## src/rtl/bcd_countdown_timer.sv

```systemverilog
// N-digit BCD countdown timer with pause/resume, saturating bonus add and
// sticky/pulsed expiry flags. Count value drives one 7-segment decoder per nibble.
//
// state     | meaning
// ----------+-------------------------------------------------------------
// S_IDLE    | after reset, waits for reconfig only
// S_PAUSE   | value loaded, not counting; bonus adds still honoured
// S_RUN     | counting down one unit per tick
// S_EXPIRED | count reached zero; holds 0 until reconfig or reset
module bcd_countdown_timer #(
    parameter int          DIGITS  = 2,
    parameter logic [15:0] RELOAD0 = 16'h0060,
    parameter logic [15:0] RELOAD1 = 16'h0045,
    parameter logic [15:0] RELOAD2 = 16'h0030,
    parameter logic [15:0] RELOAD3 = 16'h0015
) (
    input  logic                  clk_i,
    input  logic                  rst_ni,
    input  logic                  reconfig_i,
    input  logic                  enable_i,
    input  logic                  tick_i,
    input  logic [1:0]            diff_i,
    input  logic                  add_en_i,
    input  logic [3:0]            add_val_i,
    output logic [DIGITS*4-1:0]   count_o,
    output logic                  timeout_o,
    output logic                  expire_pulse_o,
    output logic                  running_o
);

    localparam int W = DIGITS * 4;

    typedef enum logic [1:0] {
        S_IDLE    = 2'd0,
        S_PAUSE   = 2'd1,
        S_RUN     = 2'd2,
        S_EXPIRED = 2'd3
    } state_t;

    state_t         state_q, state_d;
    logic [W-1:0]   count_q, count_d;
    logic           timeout_q, timeout_d;
    logic           pulse_q, pulse_d;
    logic           running_q, running_d;
    logic [W-1:0]   run_val;

    function automatic logic [W-1:0] all_nines();
        logic [W-1:0] res;
        res = '0;
        for (int i = 0; i < DIGITS; i++) begin
            res[i*4 +: 4] = 4'd9;
        end
        return res;
    endfunction

    // Decimal add into the least-significant digit, ripple carry upward;
    // a carry out of the top digit saturates the whole value to all-9s.
    function automatic logic [W-1:0] bcd_add(input logic [W-1:0] v, input logic [3:0] a);
        logic [W-1:0] res;
        logic [4:0]   s;
        logic         carry;
        logic [3:0]   amt;
        amt   = (a > 4'd9) ? 4'd9 : a;
        carry = 1'b0;
        res   = '0;
        for (int i = 0; i < DIGITS; i++) begin
            s = {1'b0, v[i*4 +: 4]} + {4'b0000, carry};
            if (i == 0) begin
                s = s + {1'b0, amt};
            end
            if (s > 5'd9) begin
                s     = s - 5'd10;
                carry = 1'b1;
            end else begin
                carry = 1'b0;
            end
            res[i*4 +: 4] = s[3:0];
        end
        if (carry) begin
            res = all_nines();
        end
        return res;
    endfunction

    // Decimal subtract one with borrow; never called on zero.
    function automatic logic [W-1:0] bcd_dec(input logic [W-1:0] v);
        logic [W-1:0] res;
        logic [3:0]   nib;
        logic         borrow;
        borrow = 1'b1;
        res    = '0;
        for (int i = 0; i < DIGITS; i++) begin
            nib = v[i*4 +: 4];
            if (borrow) begin
                if (nib == 4'd0) begin
                    nib = 4'd9;
                end else begin
                    nib    = nib - 4'd1;
                    borrow = 1'b0;
                end
            end
            res[i*4 +: 4] = nib;
        end
        return res;
    endfunction

    function automatic logic [W-1:0] reload_sel(input logic [1:0] d);
        logic [W-1:0] res;
        case (d)
            2'd0:    res = RELOAD0[W-1:0];
            2'd1:    res = RELOAD1[W-1:0];
            2'd2:    res = RELOAD2[W-1:0];
            default: res = RELOAD3[W-1:0];
        endcase
        return res;
    endfunction

    // State and registered outputs.
    always_ff @(posedge clk_i or negedge rst_ni) begin
        if (!rst_ni) begin
            state_q   <= S_IDLE;
            count_q   <= '0;
            timeout_q <= 1'b0;
            pulse_q   <= 1'b0;
            running_q <= 1'b0;
        end else begin
            state_q   <= state_d;
            count_q   <= count_d;
            timeout_q <= timeout_d;
            pulse_q   <= pulse_d;
            running_q <= running_d;
        end
    end

    // Next-state and next-output logic; reconfig overrides every state.
    always_comb begin
        state_d   = state_q;
        count_d   = count_q;
        timeout_d = timeout_q;
        pulse_d   = 1'b0;
        run_val   = count_q;

        if (reconfig_i) begin
            count_d   = reload_sel(diff_i);
            timeout_d = 1'b0;
            state_d   = S_PAUSE;
        end else begin
            case (state_q)
                S_IDLE: begin
                end
                S_PAUSE: begin
                    if (add_en_i) begin
                        run_val = bcd_add(count_q, add_val_i);
                    end
                    count_d = run_val;
                    if (enable_i) begin
                        if (run_val == '0) begin
                            state_d   = S_EXPIRED;
                            timeout_d = 1'b1;
                            pulse_d   = 1'b1;
                        end else begin
                            state_d = S_RUN;
                        end
                    end
                end
                S_RUN: begin
                    if (!enable_i) begin
                        state_d = S_PAUSE;
                    end else begin
                        if (add_en_i) begin
                            run_val = bcd_add(run_val, add_val_i);
                        end
                        if (tick_i) begin
                            run_val = bcd_dec(run_val);
                        end
                        count_d = run_val;
                        if (run_val == '0) begin
                            state_d   = S_EXPIRED;
                            timeout_d = 1'b1;
                            pulse_d   = 1'b1;
                        end
                    end
                end
                S_EXPIRED: begin
                    count_d = '0;
                end
                default: begin
                    state_d = S_IDLE;
                    count_d = '0;
                end
            endcase
        end

        running_d = (state_d == S_RUN);
    end

    assign count_o        = count_q;
    assign timeout_o      = timeout_q;
    assign expire_pulse_o = pulse_q;
    assign running_o      = running_q;

endmodule

```

## config.mk

```make
export PLATFORM = ihp-sg13g2
export DESIGN_NAME = bcd_countdown_timer
export DESIGN_NICKNAME = d
export VERILOG_FILES = /design/src/rtl/bcd_countdown_timer.sv
export SDC_FILE = /design/constraint.sdc
export NUM_CORES = 1
export LEC_CHECK = 0
export ABC_AREA = 1
export BUFFER_PORTS_ARGS = -buffer_cell sg13g2_buf_1
export CAP_MARGIN = 10
export CORE_MARGIN = 20
export CORE_UTILIZATION = 44
export DETAILED_ROUTE_END_ITERATION = 10
export PLACE_DENSITY = 0.67
export RECOVER_POWER = 50
export SYNTH_ARGS = -nofsm -noshare
export SYNTH_HDL_FRONTEND = slang
export SYNTH_SLANG_ARGS = --single-unit
```

## constraint.sdc

```tcl
create_clock -name clk_i -period 2.1 [get_ports clk_i]
set_input_delay 0.42 -clock clk_i [delete_from_list [all_inputs] [get_ports clk_i]]
set_output_delay 0.42 -clock clk_i [all_outputs]
set_load 0.05 [all_outputs]
```

# [Word-level counts from Yosys, hierarchy flattened]
# Cells that the tools add are included.
[classes] add_sub_neg=8 magnitude_cmp=4 eq_ne=10 muxes=63 reduce_logical=9
[op_table] operator="two-way mux 8 bit" count=15
[op_table] operator="two-way mux 1 bit" count=32
[op_table] operator="two-way mux 4 bit" count=7
[op_table] operator="one-hot mux 8 bit (3 select lines)" count=1
[op_table] operator="one-hot mux 7 bit (3 select lines)" count=1
[op_table] operator="logical NOT 8 bit" count=2
[op_table] operator="> comparator 5 x 4 -> 1 bit, second input constant" count=3
[op_table] operator="!= test 3 bit, second input constant" count=4
[op_table] operator="subtractor 4 bit, second input constant" count=3
[op_table] operator="adder 4 x 1 -> 5 bit" count=2
[op_table] operator="== test 2 bit, second input constant" count=4
[op_table] operator="logical NOT 4 bit" count=2
[op_table] operator="two-way mux 2 bit" count=4
[op_table] operator="subtractor 4 x 1 -> 4 bit, second input constant" count=2
[op_table] operator="adder 4 x 4 -> 5 bit" count=1
[op_table] operator="AND reduction 5 bit" count=1
[op_table] operator="== test 2 x 1 -> 1 bit, second input constant" count=2
[op_table] operator="> comparator 4 bit, second input constant" count=1
[op_table] operator="one-hot mux 1 bit (2 select lines)" count=2
[op_table] operator="one-hot mux 2 bit (2 select lines)" count=1
[op_table] operator="nonzero test 4 bit" count=1
[op_table] operator="nonzero test 3 bit" count=1
[op_table] operator="logical NOT 2 bit" count=1
[op_table] operator="AND reduction 2 bit" count=1
[totals] regBits=13 inputBits=12 output_inout_bits=11 wordCells=99

# [Depth between registers and ports, before layout]
# Gate-level depths: netlist (run 1).
[depth] word_depth=38 ltp_mapped=27 depth_no_buf=27

# [Worst setup path before layout (run 1)]
# No wires, ideal clock.
[synth_timing] kind="input port to flip-flop" from="in add_val_i[3]" to="reg state_q[0]" setup_time_ps=115 t_arrival_ps=2006 required_time_ps=1985 slack_ps=-22 path_stages=20 n_path_buf=0 path_cell_list="inv_4 -> nand3_1 -> nor2b_2 -> nand2_2 -> nand2_2 -> xnor2_1 -> nand2_2 -> nand2_2 -> nand2_2 -> nand2_2 -> nand2_2 -> nand3_1 -> nand3_1 -> nor2_2 -> nand2_2 -> nand2_2 -> nand3_1 -> or2_1 -> nor3_2 -> or2_1"
[synth_between] elab_chain_len=37 word_cells_on_any_way=63 cone_classes="8 x add/sub; 4 x order compare; 47 x mux; 4 x reduce/logical"
[synth_rtl] element="start: declaration" line="24" text="input logic [3:0] add_val_i,"
[synth_rtl] element="> comparator 4 bit" line="63" text="amt = (a > 4'd9) ? 4'd9 : a;"
[synth_rtl] element="two-way mux 4 bit *" line="63"
[synth_rtl] element="adder 4 x 4 -> 5 bit *" line="69" text="s = s + {1'b0, amt};"
[synth_rtl] element="> comparator 5 x 4 -> 1 bit" line="71" text="if (s > 5'd9) begin"
[synth_rtl] element="two-way mux 1 bit" line="71"
[synth_rtl] element="two-way mux 1 bit" line="152, 170"
[synth_rtl] element="two-way mux 1 bit" line="167" text="if (!enable_i) begin"
[synth_rtl] element="two-way mux 1 bit" line="148" text="case (state_q)"
[synth_rtl] element="(+22 left out)"
[synth_rtl] element="two-way mux 8 bit" line="148"
[synth_rtl] element="two-way mux 8 bit" line="143" text="if (reconfig_i) begin"
[synth_rtl] element="logical NOT 8 bit" line="177" text="if (run_val == '0) begin"
[synth_rtl] element="two-way mux 2 bit" line="177"
[synth_rtl] element="two-way mux 2 bit" line="167"
[synth_rtl] element="one-hot mux 2 bit (2 select lines) *" line="148"
[synth_rtl] element="two-way mux 2 bit *" line="143"
[synth_rtl] element="via state_d[0]" line="40" text="state_t state_q, state_d;"
[synth_rtl] element="end signal: assignment" line="127" text="state_q <= state_d;"
[synth_rtl] element="end: declaration" line="40"
# The timed path passes the listed nets; every way through them passes the cells marked *. The select of a mux whose other input is x is not followed.
# A chain may end at the register's enable or synchronous reset.

# [Worst setup path after layout (run 1)]
[layout_timing] from="in add_val_i[3]" to="reg count_q[5], in the netlist count_o[5]"
[layout_between] elab_chain_len=35 word_cells_on_any_way=56 cone_classes="7 x add/sub; 4 x order compare; 43 x mux; 2 x reduce/logical"
[layout_rtl] element="> comparator 4 bit" line="63"
[layout_rtl] element="two-way mux 4 bit *" line="63"
[layout_rtl] element="adder 4 x 4 -> 5 bit *" line="69"
[layout_rtl] element="> comparator 5 x 4 -> 1 bit" line="71"
[layout_rtl] element="two-way mux 1 bit" line="71"
[layout_rtl] element="two-way mux 1 bit" line="152, 170"
[layout_rtl] element="two-way mux 1 bit" line="167"
[layout_rtl] element="two-way mux 1 bit" line="148"
[layout_rtl] element="(+19 left out)"
[layout_rtl] element="two-way mux 4 bit" line="94" text="if (borrow) begin"
[layout_rtl] element="two-way mux 8 bit" line="173" text="if (tick_i) begin"
[layout_rtl] element="two-way mux 8 bit" line="167"
[layout_rtl] element="two-way mux 8 bit" line="148"
[layout_rtl] element="two-way mux 8 bit" line="143"
[layout_rtl] element="two-way mux 8 bit" line="167"
[layout_rtl] element="one-hot mux 8 bit (3 select lines) *" line="148"
[layout_rtl] element="two-way mux 8 bit *" line="143"
[layout_rtl] element="end signal: assignment" line="128" text="count_q <= count_d;"
[layout_rtl] element="end: declaration" line="41" text="logic [W-1:0] count_q, count_d;"
# Every way passes the cells marked *; elsewhere a longest branch is shown, timed or not. The select of a mux whose other input is x is not followed.

==> results.sh, run 1 <==
export IMPL_tritoncts="done"
export IMPL_grt_first_pass_wirelength_mm=8.99
export IMPL_fin_ws_ns=-0.108
export IMPL_ys_flop_type="dfrbpq_1"
export IMPL_drc=0
export IMPL_worstSetupPathType="in -> reg"
export IMPL_rows=18
export IMPL_final_period_utilization=1.05
export IMPL_grt_max_degree=9
export IMPL_design_area_sq_um=3050
export IMPL_core_area_sq_um=4830
export IMPL_syn_avg_cell_area_sq_um=11.3
export IMPL_finalSetupViolCount=8
export IMPL_cp_start_kind="primary input"
export IMPL_antenna_left=0
export IMPL_tap_cells=0
export IMPL_hold_viol_final=0
export IMPL_fillers=288
export IMPL_final_max_slew_viol_count=0
export IMPL_violations="negative setup slack"
export IMPL_crit_top_cell="nand2_2"
export IMPL_synth_warnings=1
export IMPL_syn_nets=212
export IMPL_p_leak_uw=0.124
export IMPL_required_ns=2.16
export IMPL_hpwl_mm=4.15
export IMPL_cp_num_buf_inv=5
export IMPL_numCtsBuffers=3
export IMPL_grt_pass1_vias=1546
export IMPL_critPathCaptureType="flip-flop"
export IMPL_placed_cell_area_sq_um=2730
export IMPL_crit_family="simple AND/OR/NAND/NOR gates"
export IMPL_dr_wl_metal4_microns=152
export IMPL_place_inst=265
export IMPL_start_util=0.467
export IMPL_clockBufferDepth=2
export IMPL_p_per_area_nw_per_um2=403
export IMPL_post_place_ws_ns=-0.285
export IMPL_utilization=0.630
export IMPL_n_antenna_cell=0
export IMPL_cts_sinks=13
export IMPL_drive_gt1_frac=0.210
export IMPL_wl_metal3_mm=2.04
export IMPL_first_pass_iters=4
export IMPL_peakVddDrop_v=0.0113
export IMPL_post_synth_num_cell_types=24
export IMPL_cts_root_buf="buf_4"
export IMPL_wl_per_cell_microns=19.0
export IMPL_netlist_area_sq_um=2260
export IMPL_vias_per_cell=5.36
export IMPL_min_period_ns=2.21
export IMPL_die_area_sq_um=12500
export IMPL_seq_area_frac_synth=0.282
export IMPL_cp_cell_sequence="buf_16, inv_8, nand3_1, nor2b_2, nand2_2, nand2_2, xnor2_1, nand2_2, buf_1, buf_1, a21oi_2, nand2b_1, nor2b_2, nor2b_2, nor2_2, nand3_1, nor2_2, buf_2, nand2_2, nand2_2, nand2_2, nand2_2, nand3_1, nand2_1"
export IMPL_die_w_microns=112
export IMPL_port_buffers=22
export IMPL_synth_cells=200
export IMPL_clkTransAtPathRegs_ns=0.05
export IMPL_cp_arrival_ns=2.27
export IMPL_dieHeight_microns=112
export IMPL_gp_congestion=0.491
export IMPL_layout_commonest_cell="buf_1"
export IMPL_htreeDepth=1
export IMPL_critPathMaxFanout=4
export IMPL_pin_count=23
export IMPL_drv_fanout=0
export IMPL_final_cell_mix="77 x buf_1, 27 x nand2_2, 26 x inv_1, 26 x nand2_1, 19 x nand3_1"
export IMPL_nNetsFinal=299
export IMPL_track_usage=0.0629
export IMPL_grt_antenna_before_repair=0
export IMPL_fmax_mhz=453
export IMPL_min_path_type="reg -> reg"
export IMPL_fin_cells=286
export IMPL_critPathMaxStageDelay_ns=0.16
export IMPL_wirelength_mm=5.44
export IMPL_status="complete, but fails checks"
export IMPL_area_growth_pct=35.0
export IMPL_worstMarginPinSlew_ns=0.284
export IMPL_ys_seq_elements=13
export IMPL_slew_headroom=0.887
export IMPL_fin_skew_ns=0.000870
export IMPL_clock_latency_ns=0.17
export IMPL_total_power_uw=1230
export IMPL_rsz0062_at_grt="true"
export IMPL_gr_total_overflow=0
export IMPL_critical_path_slowest_cell="nand3_1"
export IMPL_drt_metal2_wl_mm=3.25
export IMPL_max_cap_viol_count=0
export IMPL_vias=1532
export IMPL_drt_iter0_markers=139
==> Yosys cell counts (all sizes together) (2+ instances only) <==
library cell,instances,area (sq um)
nand3,19,172
a21oi,13,118
nand2,53,443
o21ai,14,127
nor3,4,50.8
xor2,3,43.5
a22oi,5,54.2
nor2b,11,111
or2,2,18.1
nand2b,4,41.7
inv,29,167
xnor2,4,58.1
dfrbpq,13,637
nor2,23,181
==> path summary, 6_finish.rpt <==
| path | endpoint | cells after the start | startpoint | slack [ns] |
|---|---|---|---|---|
| hold / removal | timeout_o | 2 | timeout_o | 0.33 |
| setup reg to reg | count_o[5] | 22 | count_o[1] | -0.04 |
| setup / recovery | count_o[5] | 24 | add_val_i[3] | -0.11 |
| min in group asynchronous | running_o | 1 | rst_ni | 0.52 |
| hold reg to reg | timeout_o | 2 | timeout_o | 0.33 |
| max in group asynchronous | count_o[3] | 2 | rst_ni | 1.29 |
==> through the flow <==
stage               setup TNS, ns  hold slack (ns)
finish                     -0.589            0.332
global route                -2.49            0.362
CTS                             0            0.331
detailed placement          -2.07            0.317
global placement            -1.69            0.303
floorplan                 -0.0203            0.378
==> power by group <==
group | switching, uW | internal (uW)
clock | 50.8 | 54.1
sequential | 33.2 | 388
combinational | 420 | 280
==> layer usage <==
| layer | vias to the layer above | GRT usage | part of all wire |
|---|---|---|---|
| Metal1 | 828 | - | - |
| Metal2 | 669 | 0.180 | 0.60 |
| Metal3 | 35 | 0.0846 | 0.37 |
| Metal4 | 0 | 0 | 0.028 |
| Metal5 | - | 0 | 0 |
==> registers in the layout, summed over array words and instances (netlist names) <==
signal,flops
timeout_o,1
state_q,2
expire_pulse_o,1
running_o,1
count_o,8
==> worst min-delay path, stage by stage (launching register included) <==
cell	delay, ns
dfrbpq_1	0.19
a21oi_1	0.05
a21oi_1	0.06
==> area by class of cell <==
type                       instances  area (sq um)  share of cell area
timing repair buffer              82           640               0.210
clock inverter                     1          5.44             0.00179
inverter                          29           176              0.0578
clock buffer                       3          43.5              0.0143
multi-input combinational        158          1540               0.507
sequential                        13           637               0.209
==> logic make-up (layout without fill, tap and decap cells) <==
family,after synthesis,in the layout,share of synthesized area
buffers and inverters,29,115,0.0740
XOR/XNOR,7,7,0.0450
AND/OR/NAND/NOR,118,118,0.461
flip-flops,13,13,0.282
AO/OA/AOI/OAI,33,33,0.138
==> repair_timing <==
action | 4_1_cts | 5_1_grt
resized for setup | 13 | 18
hold buffers | 0 | 0
hold endpoints to repair | 0 | 0
setup endpoints to repair | 7 | 11
pin swaps | 9 | 25
setup buffers | 17 | 7
Power figures use the tool's default switching activity.
==> run 2: changes to the inputs <==
==> constraint.sdc (replaced) <==
create_clock -name clk_i -period 1.9 [get_ports clk_i]
set_input_delay 0.38 -clock clk_i [delete_from_list [all_inputs] [get_ports clk_i]]
set_output_delay 0.38 -clock clk_i [all_outputs]
set_load 0.05 [all_outputs]
==> run 2 against run 1 <==
Largest power group unchanged. Die area unchanged. Clock skew increased by 0.0036 ns. Critical path type unchanged. Total power increased by 12%. Sequential power increased by 8.5%. The run still ends with negative setup slack unresolved. Non-clock buffer count increased by 1. Combinational power increased by 14%.
==> results.sh, run 2 (same netlist as run 1, synthesis figures left out) <==
export IMPL_pin_count=23
export IMPL_grt_first_pass_wirelength_mm=8.75
export IMPL_tns_ns=-1.45
export IMPL_grt_pass1_vias=1543
export IMPL_htreeDepth=1
export IMPL_largest_reg_flops=8
export IMPL_fin_cells=287
export IMPL_vias=1532
export IMPL_grtUsagemetal2=0.159
export IMPL_rr_startpoint="count_o[1]"
export IMPL_final_max_slew_viol_count=0
export IMPL_n_antenna_cell=0
export IMPL_min_period_ns=2.10
export IMPL_cts_root_buf="buf_4"
export IMPL_dieHeight_microns=112
export IMPL_final_cell_mix="73 x buf_1, 27 x nand2_1, 26 x inv_1, 26 x nand2_2, 19 x nand3_1"
export IMPL_critical_path_slowest_cell="nand3_1"
export IMPL_cp_arrival_ns=2.17
export IMPL_drt_iter0_markers=69
export IMPL_tritoncts="done"
export IMPL_required_ns=1.96
export IMPL_max_cap_viol_count=0
export IMPL_wirelength_mm=5.42
export IMPL_clkTransAtPathRegs_ns=0.05
export IMPL_final_period_utilization=1.11
export IMPL_clock_latency_ns=0.17
export IMPL_status="complete, but fails checks"
export IMPL_drt_metal2_wl_mm=3.05
export IMPL_min_path_type="reg -> reg"
export IMPL_p_leak_uw=0.125
export IMPL_area_growth_pct=38.3
export IMPL_numCtsBuffers=3
export IMPL_layout_commonest_cell="buf_1"
export IMPL_fin_ws_ns=-0.203
export IMPL_gr_max_usage_layer="Metal2"
export IMPL_total_power_uw=1370
export IMPL_gr_total_overflow=0
export IMPL_crit_family="simple AND/OR/NAND/NOR gates"
export IMPL_drive_gt1_frac=0.223
export IMPL_drc=0
export IMPL_critPathMaxStageDelay_ns=0.22
export IMPL_ff2ff_path_depth=21
export IMPL_combPwrFrac=0.582
export IMPL_first_pass_iters=4
export IMPL_clockPowerShare=0.085
export IMPL_gp_congestion=0.511
export IMPL_slew_headroom=0.901
export IMPL_antenna_left=0
export IMPL_tap_cells=0
export IMPL_p_sw_uw=549
export IMPL_rsz0062_at_grt="true"
export IMPL_hold_ws_ns=0.323
export IMPL_grt_max_degree=9
export IMPL_hold_start="timeout_o"
export IMPL_start_util=0.467
export IMPL_hold_end="timeout_o"
export IMPL_hold_depth=2
export IMPL_dr_wl_metal4_microns=174
export IMPL_vias_per_cell=5.34
export IMPL_hpwl_mm=4.38
export IMPL_nNetsFinal=300
export IMPL_cts_sinks=13
export IMPL_wl_per_cell_microns=18.9
export IMPL_core_area_sq_um=4830
export IMPL_grt_util_metal3=0.0939
export IMPL_track_usage=0.0614
export IMPL_critPathCaptureType="flip-flop"
export IMPL_hold_viol_final=0
export IMPL_p_int_uw=823
export IMPL_switching_share=0.400
export IMPL_place_inst=273
export IMPL_p_per_area_nw_per_um2=439
export IMPL_drv_fanout=0
export IMPL_cp_start_kind="primary input"
export IMPL_worstMarginPinSlew_ns=0.249
export IMPL_die_area_sq_um=12500
export IMPL_clockBufferDepth=2
export IMPL_fillers=266
export IMPL_fmax_mhz=476
export IMPL_finalSetupViolCount=10
export IMPL_grt_use_metal4=0.00156
export IMPL_die_w_microns=112
export IMPL_fin_skew_ns=0.00449
export IMPL_post_place_ws_ns=-0.457
export IMPL_seqPwrFrac=0.334
export IMPL_violations="negative setup slack"
export IMPL_reg2reg_slack_ns=-0.11
export IMPL_reg2reg_to="state_q[0]"
export IMPL_rows=18
export IMPL_grt_antenna_before_repair=0
export IMPL_wl_metal3_mm=2.19
export IMPL_crit_top_cell="nand2_2"
export IMPL_critPathMaxFanout=4
export IMPL_worstSetupPathType="in -> reg"
export IMPL_port_buffers=22
export IMPL_peakVddDrop_v=0.0107
export IMPL_cp_cell_sequence="buf_16, nor2_2, nor2b_1, nor2b_1, nor2b_2, nand2_2, nand2_2, nand2_2, nand2_2, nand2_2, nand2_2, inv_2, nand2_2, nand2_2, nand2_2, nand3_1, nand3_1, nor2_2, nand2_2, nand2_2, nand3_1, or2_1, nor3_2, or2_1"
export IMPL_cp_num_buf_inv=2
[run 2: cell type report]
cell class	instances	area [sq um]	area share
multi-input combinational	158	1540	0.493
clock inverter	1	5.44	0.00174
clock buffer	3	43.5	0.0140
inverter	29	176	0.0564
sequential	13	639	0.205
timing repair buffer	83	719	0.230
[run 2: worst register-to-register path, delay by kind of cell (launching register included)]
kind	cells	stage delay (ns)
AND/OR/NAND/NOR	20	1.67
flip-flops	1	0.19
buffers and inverters	1	0.03
[run 2: routing by layer]
metal,up-vias,part of all wire
Metal1,827,-
Metal2,671,0.56
Metal3,34,0.40
Metal4,0,0.032
Metal5,-,0
[run 2: worst max-delay path by stage]
stage / from / to / depth (start not counted)
global route: add_val_i[2] / timeout_o / 23
detailed placement: add_val_i[3] / timeout_o / 27
finish: add_val_i[2] / state_q[0] / 24
floorplan: add_val_i[3] / state_q[0] / 20
CTS: add_val_i[2] / count_o[6] / 26
global placement: add_val_i[3] / count_o[6] / 20
[run 2: power groups by stage]
stage	Clock, uW	Sequential, uW	Combinational (uW)
after floorplan	0	527	400
after global placement	0	462	720
after detailed placement	0	463	719
after CTS	118	458	767
after global routing	126	461	884
final	116	458	798
[run 2: metrics by stage]
stage               cell area [sq um]   util
floorplan                        2280      -
global placement                 2830  0.585
detailed placement               2830  0.585
CTS                              3070  0.635
global route                     3120  0.646
finish                           3120  0.646
[run 2: what timing repair did]
action	CTS	global route
pin swaps	12	15
gates resized for setup	19	7
gates cloned	0	0
setup buffers	11	4
hold buffers	0	0
endpoints found under the setup margin	11	12
